**src/rtl/mult_seq_ctrl_pkg.sv**
```systemverilog
// mult_seq_ctrl_pkg
//   Shared definitions for the digit-serial multiplier controller:
//   FSM state encodings and the digit width used to split operands.
package mult_seq_ctrl_pkg;

    // FSM state encodings (2-bit, fixed values)
    typedef enum logic [1:0] {
        S_IDLE = 2'd0,
        S_RUN  = 2'd1,
        S_DONE = 2'd2
    } state_t;

    // Width of one operand digit; each digit-pair product is 2*DIG_W bits
    localparam int DIG_W = 2;

endpackage

```
**src/rtl/mult_seq_ctrl_mul2.sv**
```systemverilog
// mul2_core
//   Purely combinational 2-bit x 2-bit unsigned multiplier.
//   Ports:
//     a : input  [1:0]  first digit
//     b : input  [1:0]  second digit
//     p : output [3:0]  unsigned product a*b (max 9, never overflows)
module mul2_core
    import mult_seq_ctrl_pkg::*;
(
    input  logic [DIG_W-1:0]   a,
    input  logic [DIG_W-1:0]   b,
    output logic [2*DIG_W-1:0] p
);

    assign p = {{DIG_W{1'b0}}, a} * {{DIG_W{1'b0}}, b};

endmodule

```
**src/rtl/mult_seq_ctrl.sv**
```systemverilog
// mult_seq_ctrl
//   Computes an unsigned W x W product by time-sharing a single 2x2 digit
//   multiplier. One digit-pair product is formed and shift-accumulated per
//   clock; a start/busy/done handshake allows back-to-back operations.
//   Ports:
//     clk   : input         system clock, rising edge
//     rst   : input         synchronous active-high reset
//     start : input         request a multiplication
//     A, B  : input  [W-1]  operands, captured on the accepting edge
//     busy  : output        high while digit products are accumulated
//     done  : output        one-cycle pulse when y becomes valid
//     y     : output [2W-1] product A*B, held until the next completion
module mult_seq_ctrl
    import mult_seq_ctrl_pkg::*;
#(
    parameter int W = 8
)(
    input  logic           clk,
    input  logic           rst,
    input  logic           start,
    input  logic [W-1:0]   A,
    input  logic [W-1:0]   B,
    output logic           busy,
    output logic           done,
    output logic [2*W-1:0] y
);

    localparam int D  = W / DIG_W;
    localparam int PW = 2 * W;
    // Counter width; a single-digit build still needs a 1-bit counter
    localparam int CW = (D > 1) ? $clog2(D) : 1;
    // Shift amount reaches 2W-4, so this width always suffices
    localparam int SW = $clog2(PW) + 1;
    localparam logic [CW-1:0] LAST = CW'(D - 1);

    state_t          state_reg;
    logic [W-1:0]    a_reg, b_reg;
    logic [PW-1:0]   acc_reg;
    logic [PW-1:0]   y_reg;
    logic [CW-1:0]   i_reg, j_reg;
    logic            busy_reg, done_reg;

    // Digit views of the latched operands, selected by the counters
    logic [DIG_W-1:0] a_dig [D];
    logic [DIG_W-1:0] b_dig [D];

    genvar gi;
    generate
        for (gi = 0; gi < D; gi++) begin : g_digits
            assign a_dig[gi] = a_reg[DIG_W*gi +: DIG_W];
            assign b_dig[gi] = b_reg[DIG_W*gi +: DIG_W];
        end
    endgenerate

    logic [DIG_W-1:0]   a_sel, b_sel;
    logic [2*DIG_W-1:0] prod;
    logic [SW-1:0]      shamt;
    logic [PW-1:0]      term;
    logic [PW-1:0]      sum_next;

    assign a_sel = a_dig[i_reg];
    assign b_sel = b_dig[j_reg];

    mul2_core u_mul2_core (
        .a (a_sel),
        .b (b_sel),
        .p (prod)
    );

    assign shamt    = SW'(DIG_W) * (SW'(i_reg) + SW'(j_reg));
    assign term     = PW'(prod) << shamt;
    assign sum_next = acc_reg + term;

    always_ff @(posedge clk) begin
        if (rst) begin
            state_reg <= S_IDLE;
            a_reg     <= '0;
            b_reg     <= '0;
            acc_reg   <= '0;
            y_reg     <= '0;
            i_reg     <= '0;
            j_reg     <= '0;
            busy_reg  <= 1'b0;
            done_reg  <= 1'b0;
        end else begin
            case (state_reg)
                S_IDLE, S_DONE: begin
                    done_reg <= 1'b0;
                    if (start) begin
                        a_reg     <= A;
                        b_reg     <= B;
                        acc_reg   <= '0;
                        i_reg     <= '0;
                        j_reg     <= '0;
                        busy_reg  <= 1'b1;
                        state_reg <= S_RUN;
                    end else begin
                        busy_reg  <= 1'b0;
                        state_reg <= S_IDLE;
                    end
                end
                S_RUN: begin
                    if ((i_reg == LAST) && (j_reg == LAST)) begin
                        // Final product goes straight to y from the adder
                        y_reg     <= sum_next;
                        busy_reg  <= 1'b0;
                        done_reg  <= 1'b1;
                        state_reg <= S_DONE;
                    end else begin
                        acc_reg <= sum_next;
                        if (j_reg == LAST) begin
                            j_reg <= '0;
                            i_reg <= i_reg + CW'(1);
                        end else begin
                            j_reg <= j_reg + CW'(1);
                        end
                    end
                end
                default: begin
                    busy_reg  <= 1'b0;
                    done_reg  <= 1'b0;
                    state_reg <= S_IDLE;
                end
            endcase
        end
    end

    assign busy = busy_reg;
    assign done = done_reg;
    assign y    = y_reg;

endmodule

```
**config.mk**
```make
export PLATFORM = asap7
export DESIGN_NAME = mult_seq_ctrl
export DESIGN_NICKNAME = d
export VERILOG_FILES = /design/src/rtl/mult_seq_ctrl_pkg.sv /design/src/rtl/mult_seq_ctrl_mul2.sv /design/src/rtl/mult_seq_ctrl.sv
export SDC_FILE = /design/constraint.sdc
export NUM_CORES = 1
export LEC_CHECK = 0
export BUFFER_PORTS_ARGS = -buffer_cell BUFx2_ASAP7_75t_R
export CAP_MARGIN = 40
export CORE_MARGIN = 1
export CORE_UTILIZATION = 45
export CORNER = TC
export CTS_BUF_LIST = BUFx4_ASAP7_75t_R
export DETAILED_ROUTE_END_ITERATION = 8
export GPL_TIMING_DRIVEN = 1
export PLACE_DENSITY = 0.63
export SLEW_MARGIN = 40
export SYNTH_ARGS = -nofsm -noshare
export SYNTH_HDL_FRONTEND = slang
export SYNTH_SLANG_ARGS = --single-unit
```
**constraint.sdc**
```tcl
# times in ps, capacitances in fF
create_clock -name clk -period 700 [get_ports clk]
set_input_delay 35 -clock clk [delete_from_list [all_inputs] [get_ports clk]]
set_output_delay 35 -clock clk [all_outputs]
set_load 5 [all_outputs]
```
======== Word level (Yosys, flattened, before mapping) ========
Cells that the tools add are included.
storage, ports and cells
  input port bits ......................... 19
  logic and storage cells ................. 59
  latch bits .............................. 0
  memory bits (read-only) ................. 0
  memory bits (writable) .................. 0
  bits in registers ....................... 56
  memories ................................ 0
cells by class
  reductions and logical operators ........ 9
  add/subtract/negate cells ............... 4
  magnitude comparators ................... 2
  shift-type cells ........................ 1
  multiplexer cells ....................... 22
  bitwise gates (word level) .............. 3
  multipliers ............................. 1
  equal/unequal tests ..................... 8
  divide/modulo/power cells ............... 0
operators with widths
  kind                 number
  $mux 16              2
  $pmux 16 s2          1
  $mux 2               10
  $add 16x16->16       1
  $shl 4x4->16         1
  $pmux 2 s2           3
  $bmux 2 s2           2
  $ne 2x2->1 const B   4
  $eq 2x2->1 const B   3
  $ge 3x3->1 const B   2
  $not 2->3            2
  $add 2x1->2 const B  2
  $mul 2x2->4          1
  $reduce_and 2->1     2
  $reduce_and 4->1     1
  $reduce_or 2->1      2
  $add 2x2->3          1
  $mux 1               3
  $reduce_and 3->1     1
  $eq 2x1->1 const B   1
  $logic_not 2->1      1
  $pmux 1 s2           1
  $reduce_bool 2->1    1
  $logic_and 1x1->1    1
  $not 1->1            1

======== Depth between registers and ports, before layout ========
Gate-level depths: netlist of run 1.
  depth in word-level cells ............... 9
  mapped depth ............................ 19

======== Hierarchy ========
Synthesis of run 1 repeated with hierarchy kept, for this count alone.
unflattened totals
  cells, all modules ...................... 470
  area total of the unflattened synthesis .. 57.066 um2
modules (own cells, without submodules)
  module         area an instance (um2)  sequential area each (um2)  instances  cells each
  mult_seq_ctrl  56.308                  16.038                      1          463
  mul2_core      0.758                   0.000                       1          7

======== Least setup slack after synthesis of run 1 ========
OpenSTA, ideal clock, no wires.
  path type ............................... reg2reg
  start ................................... reg j_reg[0]
  end ..................................... reg acc_reg[12]
  path buffers ............................ 2
  period minus slack after synthesis ...... 694.2 ps
  stages on the path, launching flop included .. 19
  arrival ................................. 673.7 ps
  path slack .............................. 5.8 ps
  path through ............................ DFFHQNx1 -> BUFx6f -> OR2x2 -> INVx1 -> FAx1 -> NAND2x1 -> BUFx2 -> OR3x1 -> FAx1 -> INVx1 -> OA22x2 -> OA211x2 -> OA21x2 -> AO221x1 -> OA211x2 -> OA31x2 -> OA33x2 -> XOR2x2 -> OAI22x1
on the way
  word-level cells in the longest chain between the ends .. 9
ends and longest elaborated chain
  item                                        RTL line                  text
  start: declaration                          mult_seq_ctrl.sv:40       logic [CW-1:0] i_reg, j_reg;
  start signal: assignment                    mult_seq_ctrl.sv:115      j_reg <= j_reg + CW'(1);
  $not 2->3 (implied by the code)             mult_seq_ctrl.sv:62       assign b_sel = b_dig[j_reg];
  $bmux 2 s2                                  mult_seq_ctrl.sv:62
  $mux 2 (implied by the code) (2 in series)  mult_seq_ctrl.sv:62
  $mul 2x2->4                                 mult_seq_ctrl_mul2.sv:15  assign p = {{DIG_W{1'b0}}, a} * {{DIG_W{1'b0}}, b};
  $shl 4x4->16                                mult_seq_ctrl.sv:71       assign term = PW'(prod) << shamt;
  $add 16x16->16                              mult_seq_ctrl.sv:72       assign sum_next = acc_reg + term;
  $mux 16                                     mult_seq_ctrl.sv:103      if ((i_reg == LAST) && (j_reg == LAST)) begin
  $pmux 16 s2                                 mult_seq_ctrl.sv:86       case (state_reg)
  end signal: assignment                      mult_seq_ctrl.sv:110      acc_reg <= sum_next;
  end: declaration                            mult_seq_ctrl.sv:38       logic [PW-1:0] acc_reg;
Parallel ways exist; a longest one is shown, timed or not. The select of a mux whose other input is x is not followed.
A chain may end at the register's enable or synchronous reset.

======== Worst setup path in the final report of run 1 ========
  start ................................... reg i_reg[1]
  end ..................................... reg acc_reg[12]
on the way
  word-level cells in the longest chain between the ends .. 9
ends and longest elaborated chain
  item                                        RTL line                  text
  start: declaration                          mult_seq_ctrl.sv:40
  start signal: assignment                    mult_seq_ctrl.sv:113      i_reg <= i_reg + CW'(1);
  $not 2->3 (implied by the code)             mult_seq_ctrl.sv:61       assign a_sel = a_dig[i_reg];
  $bmux 2 s2                                  mult_seq_ctrl.sv:61
  $mux 2 (implied by the code) (2 in series)  mult_seq_ctrl.sv:61
  $mul 2x2->4                                 mult_seq_ctrl_mul2.sv:15
  $shl 4x4->16                                mult_seq_ctrl.sv:71
  $add 16x16->16                              mult_seq_ctrl.sv:72
  $mux 16                                     mult_seq_ctrl.sv:103
  $pmux 16 s2                                 mult_seq_ctrl.sv:86
Parallel ways exist; a longest one is shown, timed or not. The select of a mux whose other input is x is not followed.

==> flow_summary_export.csv, run 1 <==
group,metric,value,unit
detailed_routing,routedWlPerCell,2.01,microns
placement,placedInstanceArea,60.1,sq um
cts,clk_latency,63,ps
die,std_cell_rows,41,
cts,cts_buffer_depth,2,
worst_setup_path,cpLargestDelayFamily,"compound AO/OA/AOI/OAI gates",
sta,post-route-period-util,0.949,
yosys,ys_warn_count,1,
worst_setup_path,crit_type,"register to register",
placement,gp_congestion,0.565,
yosys,synthCells,443,
sta,finalSetupTns,0,ps
sta,post-route-min-period,664,ps
detailed_routing,drtPass1Iterations,3,
yosys,synthArstFlopShare,0,
detailed_routing,vias,4072,
global_routing,grt_pass1_wl,1.84,mm
worst_setup_path,crit_path_max_fanout,12,
global_routing,track_usage,0.0801,
cells_and_area,drive_gt1_frac,0.438,
yosys,synth_common_cells,"55 x DFFHQNx1, 41 x NAND2x1, 38 x INVx1",
worst_setup_path,critPathSlowestCell,"DFFHQNx1",
cts,htree_levels,2,
power_and_ir_drop,ir_drop,0.00150,V
sta,fin_skew,5.58,ps
sta,hold_violations,0,
global_routing,grt_pass1_vias,3863,
cts,clk_pin_slew,33,ps
cts,cts-root-buf,"BUFx4",
cts,cts_tree,"built",
cts,ctsHoldBuffers,16,
sta,worst_hold_slack,16.2,ps
yosys,yosysUniqueCellTypes,41,
cells_and_area,fin_cells,568,
die,die_w,13.2,microns
cts,cts_post_setup_buffers_inserted,0,
die,dieArea,175,sq um
global_routing,grt_max_degree,34,
yosys,ys_ff_latch,55,
cts,numCtsBuffers,5,
yosys,netlist_area,56.7,sq um
worst_setup_path,path_cells,"INVx3, FAx1, NAND2x1, OR4x1, FAx1, INVx1, OA22x2, OA211x2, OA21x2, AO221x1, OA211x2, OA31x2, OA33x2, XOR2x2, OAI22x1",
detailed_routing,routed_via_density,7.17,
global_routing,grt-ovfl-total,0,
run,cap_violations,0,
yosys,seq_area_frac_synth,0.283,
sta,worst_pin_slew,184,ps
placement,pre_cts_ws,49.6,ps
power_and_ir_drop,leakagePower,58.8,nW
die,initial_utilization,0.458,
min_path,min_path_type,"primary input to register",
worst_setup_path,worst-path-buf-inv,2,
worst_setup_path,cp-end-kind,"register",
placement,dpl.hpwl,854,microns
detailed_routing,postRouteAntennaNets,0,
yosys,syn_nets,464,
die,die_y,13.2,microns
cts,post_cts_resized,0,
yosys,synth_area_leader_cell,"DFFHQNx1",
yosys,avgSynthCellArea,0.128,sq um
detailed_routing,routed_wl,1.14,mm
detailed_routing,drt_iter0_drc,98,
outcome,status,"finished clean",
cells_and_area,num_antenna_cells,0,
cells_and_area,final_area,62.3,sq um
sta,slew_headroom,0.424,
placement,dp.cells,542,
power_and_ir_drop,power.density,2860,nW/um^2
yosys,synth.most_common_cell,"DFFHQNx1",
yosys,synth.area.top_cells,"DFFHQNx1 28%, NAND2x1 6.3%, OA211x2 4.9%, AND2x2 4.5%, OR3x1 4.3%",
worst_setup_path,worst_path_largest_cell_delay,84,ps
sta,slew_violations,0,
worst_setup_path,cp.required,747,ps
cells_and_area,nets,506,
cells_and_area,area_growth,9.96,%
worst_setup_path,critPathLaunchType,"register",
detailed_routing,drc,0,
yosys,synth_ff_type,"DFFHQNx1",
sta,grt_setup_unrepaired,"false",
sta,fin_ws,36.0,ps
sta,setup_violations,0,
cts,cts.sinks,55,
die,core,124,sq um
placement,place.port_buffers,36,
die,io_pins,37,
worst_setup_path,cp_data_arrival_time,711,ps
cells_and_area,fillers,666,
yosys,synth_top_area_frac,0.283,
sta,max_freq,1.51,GHz
-- layout by cell type, fill, tap and decap left out, types with 11 or more instances in the layout --
cell type  instances
DFFHQNx1          55
BUFx2             52
NAND2x1           41
INVx1             38
AND2x2            29
OR3x1             28
AO21x1            25
OA211x2           24
OR2x2             21
AOI21x1           17
XNOR2x2           15
NOR2x1            13
OA21x2            12
OAI22x1           12
XOR2x2            11
-- layer usage --
metal	vias up	global-route usage	wire length, microns
M4	29	0.0224	62
M3	148	0.172	598
M5	2	0.0162	17
M1	1631	-	-
M2	2262	0.178	464
M6	0	0	0
M7	-	0	0
-- cells by family (layout without fill, tap and decap cells) --
family / after synthesis / after routing / share of synthesized area
adder cells (fa/ha/maj): 12 / 12 / 0.0304
XOR/XNOR: 27 / 27 / 0.0767
buffers and inverters: 64 / 107 / 0.0677
AND/OR/NAND/NOR: 155 / 155 / 0.246
AO/OA/AOI/OAI: 130 / 130 / 0.296
flip-flops: 55 / 55 / 0.283
-- per-stage QoR --
step,util,total power [mW]
floorplan,-,0.128
global route,0.504,0.183
CTS,0.501,0.179
detailed placement,0.486,0.132
global placement,0.486,0.132
finish,0.504,0.178
-- layout make-up --
class,instances,area [sq um],share of cell area
Inverter,40,1.79,0.0288
Clock inverter,3,0.292,0.00468
Clock buffer,5,0.510,0.00819
Tap cell,82,2.39,0.0384
Timing Repair Buffer,59,4.49,0.0721
Multi-Input combinational cell,324,36.8,0.591
Sequential cell,55,16.0,0.257
-- report_power, final --
group / internal (mW) / switching [mW] / total, mW
logic: 0.0143 / 0.0177 / 0.0321
clock network: 0.0157 / 0.0324 / 0.0481
registers: 0.0957 / 0.00249 / 0.0982
total: 0.126 / 0.0526 / 0.178
-- path summary, 6_finish.rpt --
check	startpoint	end	slack [ps]	cells after the start
max reg2reg	i_reg[1]$_SDFFE_PP0P_	acc_reg[12]$_SDFFE_PP0P_	36	15
min reg2reg	done$_SDFFE_PP0P_	done$_SDFFE_PP0P_	54	1
max	i_reg[1]$_SDFFE_PP0P_	acc_reg[12]$_SDFFE_PP0P_	36	15
min	A[0]	a_reg[0]$_SDFFE_PP0P_	16	3
-- tightest hold or removal path, cell delays in order --
cell and delay (ps):
BUFx2 15, BUFx2 17, OA211x2 29
(Power assumes the default switching activity.)
==> run 2, diff against run 1 <==
==> constraint.sdc (replaced) <==
# times in ps, capacitances in fF
create_clock -name clk -period 700 [get_ports clk]
set_input_delay 140 -clock clk [delete_from_list [all_inputs] [get_ports clk]]
set_output_delay 140 -clock clk [all_outputs]
set_load 5 [all_outputs]
==> flow_summary_export.csv, run 2 (same netlist as run 1, synthesis figures left out) <==
group,metric,value,unit
cts,numCtsBuffers,5,
cts,cts_tree,"built",
detailed_routing,routedWlPerCell,1.99,microns
global_routing,grt_pass1_vias,3718,
cells_and_area,num_antenna_cells,0,
worst_setup_path,cp.required,748,ps
cells_and_area,area_growth,8.83,%
die,std_cell_rows,41,
cells_and_area,fin_cells,556,
detailed_routing,vias,3947,
die,dieArea,175,sq um
cts,ctsHoldBuffers,0,
cts,clk_latency,64,ps
worst_setup_path,worst_path_largest_cell_delay,85,ps
cts,cts-root-buf,"BUFx4",
die,core,124,sq um
sta,post-route-min-period,662,ps
sta,slew_violations,0,
sta,grt_setup_unrepaired,"false",
detailed_routing,drt_iter0_drc,49,
placement,dp.cells,544,
detailed_routing,drc,0,
sta,fin_skew,6.02,ps
detailed_routing,postRouteAntennaNets,0,
worst_setup_path,crit_path_max_fanout,12,
die,die_w,13.2,microns
cts,cts.sinks,55,
worst_setup_path,ff2ff_setup_slack,38,ps
power_and_ir_drop,leakagePower,58.9,nW
cts,post_cts_resized,0,
placement,gp_congestion,0.565,
worst_setup_path,crit_type,"register to register",
power_and_ir_drop,power.density,2880,nW/um^2
worst_setup_path,cp-end-kind,"register",
global_routing,grt-ovfl-total,0,
cts,htree_levels,2,
global_routing,grt_pass1_wl,1.77,mm
die,initial_utilization,0.458,
cells_and_area,final_cell_mix,"55 x DFFHQNx1, 41 x NAND2x1, 38 x INVx1",
die,io_pins,37,
sta,max_freq,1.51,GHz
sta,hold_violations,0,
placement,place.port_buffers,36,
cts,cts_buffer_depth,2,
detailed_routing,drtPass1Iterations,3,
detailed_routing,routed_via_density,7.10,
placement,dpl.hpwl,853,microns
cts,clk_pin_slew,35,ps
sta,setup_violations,0,
worst_setup_path,r2r-start,"i_reg[1]$_SDFFE_PP0P_",
cts,cts_post_setup_buffers_inserted,0,
global_routing,grt_max_degree,29,
min_path,min_from,"done$_SDFFE_PP0P_",
worst_setup_path,r2r-end,"acc_reg[12]$_SDFFE_PP0P_",
global_routing,track_usage,0.0771,
worst_setup_path,cp_data_arrival_time,710,ps
sta,worst_pin_slew,146,ps
sta,finalSetupTns,0,ps
worst_setup_path,path_cells,"INVx3, FAx1, NAND2x1, OR4x1, FAx1, INVx1, OA22x2, OA211x2, OA21x2, AO221x1, OA211x2, OA31x2, OA33x2, XOR2x2, OAI22x1",
worst_setup_path,reg2reg_depth,15,
sta,slew_headroom,0.545,
cells_and_area,drive_gt1_frac,0.424,
min_path,min_to,"done$_SDFFE_PP0P_",
detailed_routing,routed_wl,1.11,mm
worst_setup_path,critPathLaunchType,"register",
worst_setup_path,critPathSlowestCell,"DFFHQNx1",
power_and_ir_drop,ir_drop,0.00129,V
cells_and_area,layout_commonest_cell,"DFFHQNx1",
power_and_ir_drop,finalPower,177,uW
min_path,min_path_type,"register to register",
run,cap_violations,0,
cells_and_area,nets,494,
cells_and_area,fillers,670,
outcome,status,"finished clean",
sta,post-route-period-util,0.946,
die,die_y,13.2,microns
min_path,hold_depth,1,
-- run 2: cell types whose count changed in the layout (fill, tap and decap cells not counted) --
cell,delta
INVx3,-1
BUFx6f,+3
BUFx3,+1
INVx5,-1
BUFx2,-16
INVx4,+2
-- run 2: stage by stage --
| stage | setup WS (ps) | instance area [sq um] | utilization | hold WS, ps |
|---|---|---|---|---|
| 4_1_cts | 45.8 | 61.2 | 0.494 | 53.7 |
| 2_1_floorplan | 5.77 | 56.7 | - | 51.8 |
| 6_report | 37.7 | 61.7 | 0.498 | 53.0 |
| 3_5_place_dp | 50.9 | 60.4 | 0.488 | 54.2 |
| 5_1_grt | 16.9 | 61.7 | 0.498 | 55.0 |
| 3_3_place_gp | 64.6 | 60.1 | 0.486 | 53.3 |
-- run 2: cell type report --
| cell class | instances | area (sq um) | area share |
|---|---|---|---|
| Multi-Input combinational cell | 324 | 36.8 | 0.597 |
| Tap cell | 82 | 2.39 | 0.0388 |
| Inverter | 40 | 1.79 | 0.0291 |
| Clock buffer | 5 | 0.510 | 0.00827 |
| Sequential cell | 55 | 16.0 | 0.260 |
| Clock inverter | 3 | 0.292 | 0.00473 |
| Timing Repair Buffer | 47 | 3.85 | 0.0624 |
-- run 2: how the worst max path moves through the flow --
| stage | slack [ps] | to | start |
|---|---|---|---|
| global route | 17 | acc_reg[12]$_SDFFE_PP0P_ | i_reg[1]$_SDFFE_PP0P_ |
| finish | 38 | acc_reg[12]$_SDFFE_PP0P_ | i_reg[1]$_SDFFE_PP0P_ |
| global placement | 65 | acc_reg[12]$_SDFFE_PP0P_ | i_reg[1]$_SDFFE_PP0P_ |
| CTS | 46 | acc_reg[12]$_SDFFE_PP0P_ | i_reg[1]$_SDFFE_PP0P_ |
| detailed placement | 51 | acc_reg[12]$_SDFFE_PP0P_ | i_reg[1]$_SDFFE_PP0P_ |
| floorplan | 6 | acc_reg[12]$_SDFFE_PP0P_ | j_reg[0]$_SDFFE_PP0P_ |
-- run 2: critical path, delay by kind of cell (launching register included) --
kind / cells / cell delay, ps
compound gates: 8 / 244
xor+xnor: 1 / 31
fa+ha+maj: 2 / 109
buf+inv: 2 / 66
flops: 1 / 85
simple gates: 2 / 107
-- run 2: power by group --
group	leakage (nW)	internal (mW)	total [mW]	switching [mW]
combinational	45.7	0.0136	0.0310	0.0173
sequential	12.2	0.0957	0.0981	0.00246
clock	0.955	0.0155	0.0483	0.0328
-- run 2: per-layer routing --
metal	wire [microns]	GRT usage
M4	62	0.0183
M6	0	0
M5	21	0.0201
M2	443	0.167
M3	580	0.168
M7	0	0
==> run 3, diff against run 2 <==
--- a/config.mk
+++ b/config.mk
@@ -17,4 +17,6 @@
 export SLEW_MARGIN = 40
 export SYNTH_ARGS = -nofsm -noshare
 export SYNTH_HDL_FRONTEND = slang
+export SYNTH_HIERARCHICAL = 1
+export SYNTH_MINIMUM_KEEP_SIZE = 0
 export SYNTH_SLANG_ARGS = --single-unit
==> flow_summary_export.csv, run 3 <==
group,metric,value,unit
die,dieArea,176,sq um
outcome,status,"finished clean",
min_path,min_to,"y[6]$_SDFFE_PP0P_",
cts,ctsHoldBuffers,0,
cts,clk_latency,63,ps
cts,numCtsBuffers,5,
min_path,hold_depth,2,
yosys,synthArstFlopShare,0,
worst_setup_path,worst_path_largest_cell_delay,86,ps
worst_setup_path,reg2reg_depth,14,
sta,fin_skew,4.87,ps
yosys,synth_common_cells,"55 x DFFHQNx1, 52 x INVx1, 41 x NAND2x1",
detailed_routing,postRouteAntennaNets,0,
cells_and_area,drive_gt1_frac,0.392,
detailed_routing,drtPass1Iterations,3,
yosys,seq_area_frac_synth,0.281,
die,core,124,sq um
cts,cts.sinks,55,
cells_and_area,area_growth,7.89,%
global_routing,grt_pass1_vias,3761,
min_path,min_from,"y[6]$_SDFFE_PP0P_",
cts,clk_pin_slew,33,ps
worst_setup_path,worst-path-buf-inv,2,
sta,worst_pin_slew,164,ps
sta,finalSetupTns,0,ps
yosys,avgSynthCellArea,0.121,sq um
worst_setup_path,cp_data_arrival_time,598,ps
cts,post_cts_resized,0,
yosys,synthCells,470,
sta,setup_violations,0,
cells_and_area,final_cell_mix,"55 x DFFHQNx1, 52 x INVx1, 41 x NAND2x1",
worst_setup_path,cp-end-kind,"register",
worst_setup_path,ff2ff_setup_slack,153,ps
worst_setup_path,crit_path_max_fanout,7,
sta,slew_violations,0,
min_path,min_path_type,"register to register",
sta,hold_violations,0,
placement,gp_congestion,0.576,
global_routing,track_usage,0.0809,
sta,fin_ws,153,ps
die,std_cell_rows,41,
detailed_routing,drc,0,
sta,post-route-min-period,547,ps
run,cap_violations,0,
yosys,synth_top_area_frac,0.281,
global_routing,grt-ovfl-total,0,
yosys,ys_warn_count,33,
die,io_pins,37,
worst_setup_path,critPathLaunchType,"register",
die,initial_utilization,0.459,
power_and_ir_drop,ir_drop,0.00247,V
worst_setup_path,cpLargestDelayFamily,"compound AO/OA/AOI/OAI gates",
detailed_routing,routed_via_density,7.15,
cts,cts_post_setup_buffers_inserted,0,
worst_setup_path,r2r-start,"j_reg[1]$_SDFFE_PP0P_",
cells_and_area,layout_commonest_cell,"DFFHQNx1",
cts,htree_levels,2,
worst_setup_path,cp.required,751,ps
sta,post-route-period-util,0.781,
placement,dp.cells,572,
worst_setup_path,crit_type,"register to register",
yosys,syn_nets,491,
detailed_routing,vias,4146,
yosys,synth_area_leader_cell,"DFFHQNx1",
cts,cts_buffer_depth,2,
placement,dpl.hpwl,883,microns
global_routing,grt_max_degree,24,
power_and_ir_drop,power.density,2780,nW/um^2
detailed_routing,routed_wl,1.16,mm
cells_and_area,nets,518,
placement,pre_cts_ws,161,ps
power_and_ir_drop,leakagePower,61.4,nW
worst_setup_path,r2r-end,"y[12]$_SDFFE_PP0P_",
die,die_w,13.3,microns
yosys,synth.area.top_cells,"DFFHQNx1 28%, OA211x2 6.3%, NAND2x1 6.3%, AO21x1 5.7%, OA21x2 4.6%",
cells_and_area,fillers,657,
global_routing,grt_pass1_wl,1.85,mm
yosys,synth.most_common_cell,"DFFHQNx1",
yosys,synth_ff_type,"DFFHQNx1",
sta,slew_headroom,0.488,
sta,grt_setup_unrepaired,"false",
detailed_routing,drt_iter0_drc,92,
cts,cts-root-buf,"BUFx4",
cts,cts_tree,"built",
yosys,netlist_area,57.1,sq um
cells_and_area,num_antenna_cells,0,
die,die_y,13.3,microns
sta,max_freq,1.83,GHz
cells_and_area,fin_cells,580,
yosys,yosysUniqueCellTypes,40,
worst_setup_path,path_cells,"INVx1, OA211x2, AO21x1, AND2x2, XNOR2x2, INVx1, OR4x1, FAx1, MAJx2, OA211x2, OA21x2, AO21x1, XNOR2x1, OA21x2",
detailed_routing,routedWlPerCell,1.99,microns
placement,place.port_buffers,36,
yosys,ys_ff_latch,55,
worst_setup_path,critPathSlowestCell,"DFFHQNx1",
-- run 3: metrics by stage --
step / utilization / power, mW / area (sq um) / hold slack (ps)
after global routing: 0.495 / 0.176 / 61.6 / 71.9
after CTS: 0.495 / 0.172 / 61.6 / 69.4
final: 0.495 / 0.171 / 61.6 / 69.5
after floorplan: - / 0.123 / 57.1 / 67.4
after global placement: 0.487 / 0.127 / 60.6 / 69.4
after detailed placement: 0.489 / 0.127 / 60.8 / 69.7
-- run 3: power breakdown --
part           switching [mW]  leakage [nW]  internal (mW)  total (mW)
Sequential            0.00195          12.2         0.0956      0.0976
Clock                  0.0331         0.878         0.0151      0.0483
Combinational          0.0148          48.3         0.0103      0.0251
-- run 3: logic make-up (layout without fill, tap and decap cells) --
kind of cell             after synthesis  after routing  synth area share
AND/OR/NAND/NOR                      163            163             0.269
flip-flops                            55             55             0.281
adder cells (fa/ha/maj)               13             13            0.0324
XOR/XNOR                              28             28            0.0797
AO/OA/AOI/OAI                        135            135             0.264
buffers and inverters                 76            104            0.0741
-- run 3: layout make-up --
type                            count  area (sq um)  area share
Multi-Input combinational cell    339          36.8       0.598
Inverter                           52          2.27      0.0369
Clock buffer                        5         0.510     0.00829
Clock inverter                      3         0.248     0.00403
Sequential cell                    55          16.0       0.260
Tap cell                           82          2.39      0.0388
Timing Repair Buffer               44          3.31      0.0538
-- run 3: worst min-delay path, stage by stage (launching register included) --
cell	delay, ps
DFFHQNx1	56
OA21x2	25
AOI21x1	7
-- run 3: worst max path at each step --
stage / start / to / slack [ps] / depth (start not counted)
floorplan: j_reg[0]$_SDFFE_PP0P_ / acc_reg[10]$_SDFFE_PP0P_ / 183 / 15
global placement: i_reg[1]$_SDFFE_PP0P_ / acc_reg[11]$_SDFFE_PP0P_ / 98 / 11
detailed placement: j_reg[1]$_SDFFE_PP0P_ / y[12]$_SDFFE_PP0P_ / 161 / 14
CTS: i_reg[1]$_SDFFE_PP0P_ / y[14]$_SDFFE_PP0P_ / 158 / 13
global route: i_reg[1]$_SDFFE_PP0P_ / y[14]$_SDFFE_PP0P_ / 136 / 13
finish: j_reg[1]$_SDFFE_PP0P_ / y[12]$_SDFFE_PP0P_ / 153 / 14
-- run 3: per-layer routing --
metal | vias to the layer above | routed length [microns] | track usage
M5 | 0 | 23 | 0.0189
M7 | - | 0 | 0
M1 | 1659 | - | -
M6 | 0 | 0 | 0
M2 | 2249 | 509 | 0.204
M3 | 210 | 532 | 0.153
M4 | 28 | 92 | 0.0193
